[src/rtl/md_iter_unit_pkg.sv]
// Shared definitions for the iterative multiply/divide unit: FSM state
// encodings, operation select values and the iteration counter width helper.
package md_iter_unit_pkg;

    typedef enum logic [1:0] {
        IDLE   = 2'd0,
        PREP   = 2'd1,
        RUN    = 2'd2,
        FINISH = 2'd3
    } md_state_t;

    localparam logic MD_MUL = 1'b0;
    localparam logic MD_DIV = 1'b1;

    // Counter must hold WIDTH/STEP itself, hence the +1.
    function automatic int cnt_width(input int width, input int step);
        return $clog2(width / step + 1);
    endfunction

endpackage

[src/rtl/md_iter_unit_step.sv]
// One radix-2 iteration: restoring shift-subtract for divide, shift-add over
// the {hi, lo} accumulator for multiply. Chained STEP times per clock.
module md_step
    import md_iter_unit_pkg::*;
#(
    parameter int WIDTH = 32
) (
    input  logic             is_div,
    input  logic [WIDTH-1:0] hi,
    input  logic [WIDTH-1:0] lo,
    input  logic [WIDTH-1:0] b,
    output logic [WIDTH-1:0] hi_next,
    output logic [WIDTH-1:0] lo_next
);

    logic [WIDTH:0] shifted;
    logic [WIDTH:0] diff;
    logic [WIDTH:0] sum;

    // Divide: partial remainder in hi, dividend/quotient shifting through lo.
    // Multiply: multiplier consumed from lo[0], product shifts down into lo.
    always_comb begin
        shifted = {hi, lo[WIDTH-1]};
        diff    = shifted - {1'b0, b};
        sum     = {1'b0, hi} + (lo[0] ? {1'b0, b} : '0);
        hi_next = hi;
        lo_next = lo;
        if (is_div == MD_DIV) begin
            if (!diff[WIDTH]) begin
                hi_next = diff[WIDTH-1:0];
                lo_next = {lo[WIDTH-2:0], 1'b1};
            end else begin
                hi_next = shifted[WIDTH-1:0];
                lo_next = {lo[WIDTH-2:0], 1'b0};
            end
        end else begin
            hi_next = sum[WIDTH:1];
            lo_next = {sum[0], lo[WIDTH-1:1]};
        end
    end

endmodule

[src/rtl/md_iter_unit.sv]
// Iterative multiply/divide engine with start/done handshake, flush cancel
// and divide-by-zero reporting. Magnitudes are iterated; signs fixed at the end.
module md_iter_unit
    import md_iter_unit_pkg::*;
#(
    parameter int WIDTH = 32,
    parameter int STEP  = 1
) (
    input  logic             clk,
    input  logic             rst,
    input  logic             start,
    input  logic             cancel,
    input  logic             is_div,
    input  logic             is_sign,
    input  logic [WIDTH-1:0] opa,
    input  logic [WIDTH-1:0] opb,
    output logic             busy,
    output logic             done,
    output logic             div_zero,
    output logic [WIDTH-1:0] result_hi,
    output logic [WIDTH-1:0] result_lo
);

    localparam int ITERS = WIDTH / STEP;
    localparam int CNT_W = cnt_width(WIDTH, STEP);

    md_state_t state, state_next;

    logic [CNT_W-1:0]            cnt;
    logic [WIDTH-1:0]            a_r, b_r, acc_hi, acc_lo;
    logic                        op_div, op_sign, neg_q, neg_r;
    logic                        accept, div_by_zero, fin_we;
    logic [STEP:0][WIDTH-1:0]    chain_hi, chain_lo;
    logic [WIDTH-1:0]            fin_hi, fin_lo;
    logic [2*WIDTH-1:0]          prod;

    function automatic logic [WIDTH-1:0] abs_val(input logic [WIDTH-1:0] v, input logic sgn);
        return (sgn && v[WIDTH-1]) ? -v : v;
    endfunction

    assign accept      = (state == IDLE) && start && !cancel;
    assign div_by_zero = (op_div == MD_DIV) && (b_r == '0);
    assign fin_we      = (state_next == FINISH);

    // State register
    always_ff @(posedge clk) begin
        if (rst) state <= IDLE;
        else     state <= state_next;
    end

    // Next state and handshake outputs; cancel overrides everything outside IDLE
    always_comb begin
        state_next = state;
        busy       = (state != IDLE);
        done       = (state == FINISH);
        case (state)
            IDLE:    if (start && !cancel) state_next = PREP;
            PREP:    if (cancel)           state_next = IDLE;
                     else if (div_by_zero) state_next = FINISH;
                     else                  state_next = RUN;
            RUN:     if (cancel)                  state_next = IDLE;
                     else if (cnt == CNT_W'(1))   state_next = FINISH;
            FINISH:  state_next = IDLE;
            default: state_next = IDLE;
        endcase
    end

    assign chain_hi[0] = acc_hi;
    assign chain_lo[0] = acc_lo;

    for (genvar i = 0; i < STEP; i++) begin : g_step
        md_step #(.WIDTH(WIDTH)) u_step (
            .is_div  (op_div),
            .hi      (chain_hi[i]),
            .lo      (chain_lo[i]),
            .b       (b_r),
            .hi_next (chain_hi[i+1]),
            .lo_next (chain_lo[i+1])
        );
    end

    // Final result: sign fix-up of the last iteration, or the divide-by-zero pattern
    always_comb begin
        prod   = {chain_hi[STEP], chain_lo[STEP]};
        fin_hi = chain_hi[STEP];
        fin_lo = chain_lo[STEP];
        if (state == PREP) begin
            fin_hi = a_r;
            fin_lo = '1;
        end else if (op_div == MD_DIV) begin
            if (neg_q) fin_lo = -chain_lo[STEP];
            if (neg_r) fin_hi = -chain_hi[STEP];
        end else begin
            if (neg_q) prod = -prod;
            fin_hi = prod[2*WIDTH-1:WIDTH];
            fin_lo = prod[WIDTH-1:0];
        end
    end

    // Operand capture, magnitude preparation and accumulator iteration
    always_ff @(posedge clk) begin
        if (accept) begin
            a_r     <= opa;
            b_r     <= opb;
            op_div  <= is_div;
            op_sign <= is_sign;
        end
        if (state == PREP) begin
            acc_hi <= '0;
            acc_lo <= abs_val(a_r, op_sign);
            b_r    <= abs_val(b_r, op_sign);
            neg_q  <= op_sign & (a_r[WIDTH-1] ^ b_r[WIDTH-1]);
            neg_r  <= op_sign & a_r[WIDTH-1];
        end
        if (state == RUN) begin
            acc_hi <= chain_hi[STEP];
            acc_lo <= chain_lo[STEP];
        end
    end

    // Iteration counter and held results; results change only on entry to FINISH
    always_ff @(posedge clk) begin
        if (rst) begin
            cnt       <= '0;
            result_hi <= '0;
            result_lo <= '0;
            div_zero  <= 1'b0;
        end else begin
            if (accept) div_zero <= 1'b0;
            if (state == PREP)     cnt <= CNT_W'(ITERS);
            else if (state == RUN) cnt <= cnt - CNT_W'(1);
            if (fin_we) begin
                result_hi <= fin_hi;
                result_lo <= fin_lo;
                div_zero  <= (state == PREP);
            end
        end
    end

endmodule

[config.mk]
export PLATFORM = ihp-sg13g2
export DESIGN_NAME = md_iter_unit
export DESIGN_NICKNAME = d
export VERILOG_FILES = /design/src/rtl/md_iter_unit_pkg.sv /design/src/rtl/md_iter_unit_step.sv /design/src/rtl/md_iter_unit.sv
export SDC_FILE = /design/constraint.sdc
export NUM_CORES = 1
export LEC_CHECK = 0
export BUFFER_PORTS_ARGS = -buffer_cell sg13g2_buf_2
export CAP_MARGIN = 20
export CORE_ASPECT_RATIO = 2
export CORE_MARGIN = 17
export CORE_UTILIZATION = 35
export CTS_CLUSTER_SIZE = 7
export DETAILED_ROUTE_END_ITERATION = 12
export SKIP_CTS_REPAIR_TIMING = 1
export SYNTH_ARGS = -nofsm -noshare
export SYNTH_HDL_FRONTEND = slang
export SYNTH_SLANG_ARGS = --single-unit
export TNS_END_PERCENT = 50
[constraint.sdc]
create_clock -name clk -period 4.03 [get_ports clk]
set_input_delay 0.806 -clock clk [delete_from_list [all_inputs] [get_ports clk]]
set_output_delay 0.806 -clock clk [all_outputs]
set_load 0.05 [all_outputs]
Yosys cells after proc, flatten, opt, wreduce, memory -nomap -nowiden
Cells that the tools add are included.
{"block": "totals", "ff_bits": 205, "inputBits": 70, "wordCells": 76}
{"block": "classes", "add_sub_neg": 8, "eq_ne": 6, "mux": 30, "bitwise": 3, "n_reduce_logical": 15}
{"operator": "2-to-1 mux 32 bit", "count": 18}
{"operator": "negation 32 bit", "count": 4}
{"operator": "2-to-1 mux 64 bit", "count": 1}
{"operator": "negation 64 bit", "count": 1}
{"operator": "adder 32 x 33 -> 33 bit", "count": 1}
{"operator": "subtractor 33 x 32 -> 33 bit", "count": 1}
{"operator": "zero test 32 bit", "count": 1}
{"operator": "2-to-1 mux 6 bit", "count": 2}
{"operator": "2-to-1 mux 2 bit", "count": 4}
{"operator": "one-hot mux 2 bit (4 select lines)", "count": 1}
{"operator": "nonzero test 2 bit", "count": 4}
{"operator": "equality test 2 bit, second input constant", "count": 3}
{"operator": "equality test 6 x 1 -> 1 bit, second input constant", "count": 1}
{"operator": "logical AND 1 bit", "count": 6}
{"operator": "subtractor 6 x 1 -> 6 bit, second input constant", "count": 1}
{"operator": "2-to-1 mux 1 bit", "count": 4}
{"operator": "bitwise AND 1 bit", "count": 2}
{"operator": "equality test 2 x 1 -> 1 bit, second input constant", "count": 1}
{"operator": "zero test 2 bit", "count": 1}
{"operator": "!= test 2 x 1 -> 1 bit, second input constant", "count": 1}
{"operator": "AND reduction 2 bit", "count": 1}
{"operator": "OR reduction 2 bit", "count": 1}
{"operator": "zero test 1 bit", "count": 1}
{"operator": "XOR 1 bit", "count": 1}

Longest topological paths before layout
Gate-level depths: netlist of the first run.
{"block": "logic_depth", "depth_word": 7, "depth_mapped": 25}

By module
Synthesis of the first run repeated with hierarchy kept, for this count alone.
{"block": "hier_totals", "cells_unflattened": 2353, "area_unflattened_um2": 31660.3}
{"module": "md_iter_unit", "n_inst": 1, "cells_per_inst": 1417, "area_each_um2": 22313.0, "seq_area_each_um2": 10042.7}
{"module": "md_step", "n_inst": 1, "cells_per_inst": 936, "area_each_um2": 9347.3, "seq_area_each_um2": 0.0}

Worst setup path after synthesis of the first run
No wires, ideal clock.
{"block": "synth_timing", "kind": "register to register", "from": "reg b_r[3]", "to": "reg result_hi[24]", "setup_ps": 124, "arrival_time_ps": 2886, "t_required_ps": 3906, "setup_slack_ps": 1020, "stages_incl_launch_ff": 23, "n_path_buf": 5, "cell_sequence": "dfrbpq_1 buf_16 inv_16 a221oi_1 a22oi_1 a221oi_1 buf_8 a21oi_2 a21o_1 a221oi_1 buf_8 buf_8 mux2_1 nand2b_1 and3_1 buf_4 nand2_1 nor4_2 nand3_1 o21ai_1 a21o_2 nand3_1 a21oi_2"}
{"block": "synth_between", "elab_chain_len": 7, "elab_cells_between_ends": 19, "classes_between": "add/sub (4); eq/ne (1); mux (12); reduce/logical (2)"}
{"item": "from (decl)", "line_no": "md_iter_unit.sv:30", "text": "logic [WIDTH-1:0] a_r, b_r, acc_hi, acc_lo;"}
{"item": "from (signal assigned)", "line_no": "md_iter_unit.sv:104", "text": "b_r <= opb;"}
{"item": "from (signal assigned)", "line_no": "md_iter_unit.sv:111", "text": "b_r <= abs_val(b_r, op_sign);"}
{"item": "subtractor 33 x 32 -> 33 bit / 2-to-1 mux 32 bit (equally long branches)", "line_no": "md_iter_unit_step.sv:24, md_iter_unit_step.sv:25"}
{"item": "2-to-1 mux 1 bit (tied with other cells)", "line_no": "md_iter_unit_step.sv:29", "text": "if (!diff[WIDTH]) begin"}
{"item": "2-to-1 mux 32 bit", "line_no": "md_iter_unit_step.sv:28", "text": "if (is_div == MD_DIV) begin"}
{"item": "negation 64 bit / negation 32 bit (equally long branches)", "line_no": "md_iter_unit.sv:94, md_iter_unit.sv:92"}
{"item": "2-to-1 mux 64 bit / 2-to-1 mux 32 bit (equally long branches)", "line_no": "md_iter_unit.sv:94, md_iter_unit.sv:92"}
{"item": "2-to-1 mux 32 bit", "line_no": "md_iter_unit.sv:90", "text": "end else if (op_div == MD_DIV) begin"}
{"item": "2-to-1 mux 32 bit", "line_no": "md_iter_unit.sv:87", "text": "if (state == PREP) begin"}
{"item": "to (signal assigned)", "line_no": "md_iter_unit.sv:133", "text": "result_hi <= fin_hi;"}
{"item": "to (decl)", "line_no": "md_iter_unit.sv:20", "text": "output logic [WIDTH-1:0] result_hi,"}
Parallel ways exist; a longest one is shown, timed or not.
A chain may end at the register's enable or synchronous reset.

Worst setup path in the final report of the first run
{"block": "layout_timing", "from": "reg b_r[2]", "to": "reg result_hi[22]"}
Same word-level chain as after synthesis.

==> results of run 1 <==
[cells in the mapped netlist]
cell type	instances	share of area
nor2_2	2	0.00063
nor3_2	2	0.00095
nor2b_2	2	0.00074
xor2_1	59	0.025
nand3b_1	17	0.0062
and3_1	24	0.0088
nor2b_1	52	0.014
a22oi_1	64	0.020
inv_1	107	0.017
mux2_1	95	0.050
or4_1	16	0.0067
buf_4	15	0.0063
or2_1	30	0.0079
buf_2	56	0.015
nor3_1	65	0.017
or4_2	1	0.00047
and2_1	54	0.014
a21oi_2	3	0.0013
xnor2_1	122	0.051
dfrbpq_1	205	0.29
a21o_2	1	0.00042
a221oi_1	81	0.034
buf_8	8	0.0055
nor2_1	211	0.044
tiehi	1	0.00021
o21ai_1	318	0.083
nand2b_1	71	0.019
nand2b_2	2	0.00084
inv_4	1	0.00032
or3_1	31	0.011
and4_1	14	0.0059
nand2_1	288	0.060
buf_16	3	0.0039
nor4_2	7	0.0044
buf_1	296	0.062
nor4_1	32	0.010
nand4_1	25	0.0079
inv_16	1	0.0010
nand3_1	98	0.026
a21oi_1	197	0.052
nand2_2	2	0.00063
a21o_1	38	0.014
[logic make-up (layout without fill, tap and decap cells)]
kind of cell    Yosys count  after routing
buf+inv                 487            630
other cells               1            205
compound gates          702            702
xor+xnor                181            181
flops                   205            205
simple gates           1046           1046
mux                      95             95
[sequential cells by signal, summed over array words and instances, names as in the netlist]
register / count
a_r: 32
acc_hi: 32
acc_lo: 32
b_r: 32
cnt: 6
div_zero: 1
neg_q: 1
neg_r: 1
op_div: 1
op_sign: 1
result_hi: 32
result_lo: 32
state: 2
[where the power goes]
| part | internal, mW | switching, mW | total [mW] |
|---|---|---|---|
| Sequential | 3.13 | 0.325 | 3.46 |
| Combinational | 1.28 | 2.05 | 3.33 |
| Clock | 1.52 | 0.735 | 2.25 |
[metrics by stage]
stage / instance area [um2] / hold WS, ns
6_report: 38600 / 0.293
3_5_place_dp: 36700 / 0.290
4_1_cts: 38600 / 0.298
2_1_floorplan: 36000 / 0.299
5_1_grt: 38600 / 0.308
3_3_place_gp: 36700 / 0.285
[routing by layer]
layer   wire length, um  vias up
Metal3            32400     1315
Metal5               62        -
Metal4            14700       18
Metal2            52900     9678
Metal1                -     9910
[how the worst min path moves through the flow]
stage	startpoint	to	slack, ns	depth (start not counted)
finish	b_r[2]	b_r[2]	0.29	2
global route	b_r[2]	b_r[2]	0.31	2
CTS	b_r[2]	b_r[2]	0.30	2
detailed placement	b_r[2]	b_r[2]	0.29	2
global placement	b_r[2]	b_r[2]	0.29	2
floorplan	cnt[3]	cnt[3]	0.30	2
[cell type report]
type	instances	area, um2
Fill cell	6472	59400
Multi-Input combinational cell	2024	20700
Sequential cell	205	10000
Timing Repair Buffer	479	3880
Clock buffer	42	1910
Tie cell	205	1490
Inverter	109	628
[critical path, stage by stage, from the launching register on]
cell	delay [ns]
dfrbpq_1	0.18
buf_1	0.18
nor2b_2	0.07
a221oi_1	0.17
a22oi_1	0.20
a221oi_1	0.25
buf_1	0.16
a21oi_2	0.08
a21o_1	0.14
a221oi_1	0.19
buf_8	0.14
buf_1	0.17
buf_1	0.15
or3_1	0.10
nand3_1	0.08
o21ai_1	0.18
and3_1	0.22
nand4_1	0.24
o21ai_1	0.15
a22oi_1	0.11
xnor2_1	0.12
o21ai_1	0.10
buf_2	0.11
a21oi_1	0.06
==> impl_metrics.toml, run 1 <==
[placement]
port_buffers = 136
place_ws_ns = 0.174
dpl.hpwl_um = 83900
place_congestion = 0.607
dp_cells = 3022

[layout]
layout-drive-gt1-share = 0.0780
nNetsFinal = 3133
fin_cells = 3064
layout_common_cells = "o21ai_1, buf_1, nand2_1"
num_antenna_cells = 0
area_growth_pct = 11.8
final_common_cell = "o21ai_1"
utilization = 0.394

[floorplan]
rows = 117
floorplan.initialDensity = 0.352
core-area_um2 = 98100
die_w_um = 256
die_h_um = 478
die_area_um2 = 123000
boundaryPins = 137
taps = 0

[route]
post-route-drc-count = 0
wirelength_um = 100000
drtPass1Iterations = 5
wire_per_inst_um = 32.7
ant_nets = 0
via_count = 20900
viasPerCell = 6.83
drtIter0Drc = 2235

[power_and_ir_drop]
power_mw = 9.04
total_leakage_power_nw = 3840
irDropWorstVdd_mv = 7.74
power_density_nw_per_um2 = 234

[timing]
hold_viol = 0
setup_tns_ns = 0
clock_skew_ns = 0.0124
worst_pin_slew_ns = 0.725
min_period_over_period = 0.918
drv_fanout = 0
drv_slew = 0
slew_headroom = 0.711
fin_ws_ns = 0.332
finalSetupViolCount = 0
fmax_mhz = 270
rsz0062_at_grt = "yes"
min_period_ns = 3.70

[grt]
grt_max_degree = 9
grtUsagemetal3 = 0.114
grt_overflow = 0
use_metal4 = 0.0261
grt_pass1_wl_um = 144000
top_usage_layer = "Metal2"
gr-usage-metal2 = 0.300
antenna_found_initial = 0
grt_util_all_layers = 0.105
grt_pass1_vias = 18500

[critical_path]
worstSetupStartpointType = "register"
cp_max_fo = 8
end_kind = "register"
crit_path_start = "b_r[2]"
required_ns = 4.17
criticalPathCategory = "register to register"
r2r_setup_slack_ns = 0.33
timing.rr.start = "b_r[2]"
rr_worst_depth = 23
crit_end = "result_hi[22]"
r2r-end = "result_hi[22]"
cp.arrival_ns = 3.84

[clocking]
root_buffer = "buf_16"
clock_path_buffers = 3
cts_buffers = 39
htree_levels = 3
clk_latency_ns = 0.27
clk_pin_slew_worst_paths_ns = 0.02
cts_tree = "done"
cts_sinks = 205

[synthesis]
synth_compound_area_frac = 0.205
synth_comb_area_leader = "simple AND/OR/NAND/NOR gates"
syn-mean-instance-area_um2 = 12.7
synth_cells = 2717
synth_seq_cells = 205
synth_cell_type_count = 42
muxShareOfSynthArea = 0.0499
synth-seq-area-share = 0.291
yosys.area_share.simple = 0.268
synth_area_um2 = 34600
synth_warnings = 1
synth_xor_area_frac = 0.0760

[run]
maxCapViolCount = 0

[run_status]
outcome = "complete, no violations"

[hold_path]
worst_hold_path_type = "register to register"
No activity file was read; power rests on OpenSTA's default activity.
==> run 2: changes to the inputs <==
CTS_BUF_LIST = sg13g2_buf_2   (was default)
==> impl_metrics.toml, run 2 (synthesis results as in run 1) <==
[floorplan]
taps = 0
core-area_um2 = 98100
die_w_um = 256
die_area_um2 = 123000
die_h_um = 478
floorplan.initialDensity = 0.352
boundaryPins = 137
rows = 117

[route]
drtPass1Iterations = 7
ant_nets = 0
viasPerCell = 6.71
drtIter0Drc = 2168
via_count = 20900
post-route-drc-count = 0
wirelength_um = 99900
wire_per_inst_um = 32.1

[grt]
use_metal4 = 0.0254
grt_overflow = 0
antenna_found_initial = 0
grt_max_degree = 9
top_usage_layer = "Metal2"
grt_pass1_wl_um = 144000
grt_util_all_layers = 0.105
grt_pass1_vias = 18600
grtUsagemetal3 = 0.115
gr-usage-metal2 = 0.300

[layout]
area_growth_pct = 8.48
fill_cells = 6625
layout_common_cells = "o21ai_1, buf_1, nand2_1"
nNetsFinal = 3151
layout-drive-gt1-share = 0.0857
num_antenna_cells = 0
multi_input_area_um2 = 20700
utilization = 0.382
fin_cells = 3115
seqCellArea_um2 = 10000
final_common_cell = "o21ai_1"
design_area_um2 = 37500

[critical_path]
worstSetupStartpointType = "register"
timing.rr.start = "b_r[2]"
cp_cell_sequence = "buf_1, nor2_1, nand3_1, nor2_1, nand2b_2, or2_1, nor2_2, nand3_1, or4_1, nor4_2, nand2b_2, nor2_1, nand2b_1, nor4_1, buf_1, nor2_1, a21oi_1, o21ai_1, buf_2, a21oi_1"
r2r-end = "result_hi[22]"
crit_end = "result_hi[22]"
end_kind = "register"
r2r_setup_slack_ns = 0.35
cpMostUsedCell = "nor2_1"
required_ns = 4.41
cp.arrival_ns = 4.07
cpPeakStageDelay_ns = 0.31
crit_slowest_cell = "nor4_1"
crit_path_start = "b_r[2]"
cp_max_fo = 8
rr_worst_depth = 20
criticalPathCategory = "register to register"

[power_and_ir_drop]
total_leakage_power_nw = 3860
power_density_nw_per_um2 = 204
power_mw = 7.65
irDropWorstVdd_mv = 4.64

[clocking]
htree_levels = 3
clk_latency_ns = 0.52
clk_pin_slew_worst_paths_ns = 0.08
cts_sinks = 205
root_buffer = "buf_2"
cts_buffers = 54
clock_path_buffers = 3
cts_tree = "done"

[timing]
drv_fanout = 0
drv_slew = 0
min_period_over_period = 0.914
worst_pin_slew_ns = 0.717
slew_headroom = 0.714
finalSetupViolCount = 0
rsz0062_at_grt = "no"
clock_skew_ns = 0.0564
min_period_ns = 3.68
setup_tns_ns = 0
fmax_mhz = 271
hold_viol = 0
fin_ws_ns = 0.346
whs_ns = 0.308

[placement]
place_congestion = 0.607
dpl.hpwl_um = 83900
placed_area_um2 = 36700
dp_cells = 3022
port_buffers = 136
place_ws_ns = 0.174

[run_status]
outcome = "complete, no violations"

[run]
maxCapViolCount = 0

[hold_path]
worst_hold_path_type = "register to register"
-- run 2: cell count changes in the layout (fill, tap and decap cells not counted), sizes merged --
cell and change:
inv +33, buf +18
-- run 2: how the worst min path moves through the flow --
stage,start,end,slack [ns],cells after the start
3_5_place_dp,b_r[2],b_r[2],0.29,2
6_report,b_r[2],b_r[2],0.31,2
3_3_place_gp,b_r[2],b_r[2],0.29,2
2_1_floorplan,cnt[3],cnt[3],0.30,2
5_1_grt,b_r[2],b_r[2],0.32,2
4_1_cts,b_r[2],b_r[2],0.31,2
-- run 2: worst max-delay path, delay by kind of cell (launching register included) --
| kind | cells | cell delay, ns |
|---|---|---|
| buffers and inverters | 3 | 0.46 |
| AO/OA/AOI/OAI | 3 | 0.41 |
| flip-flops | 1 | 0.20 |
| AND/OR/NAND/NOR | 14 | 2.48 |
-- run 2: report_power, final --
part / switching [mW] / internal (mW) / total [mW]
combinational: 2.04 / 1.29 / 3.32
clock: 0.589 / 0.310 / 0.902
sequential: 0.326 / 3.10 / 3.42
total: 2.95 / 4.70 / 7.65
-- run 2: layout make-up --
class,count,share of cell area
inverters,109,0.0167
flip-flops and latches,205,0.268
repair buffers,482,0.104
multi-input cells,2024,0.552
clock buffers,57,0.0138
tie cells,205,0.0397
clock inverters,33,0.00557
-- run 2: metal layers --
layer,share of wire,routed length [um],vias up
Metal1,-,-,9958
Metal2,0.53,53100,9671
Metal3,0.32,32200,1258
Metal4,0.15,14500,20
Metal5,0.00046,46,-
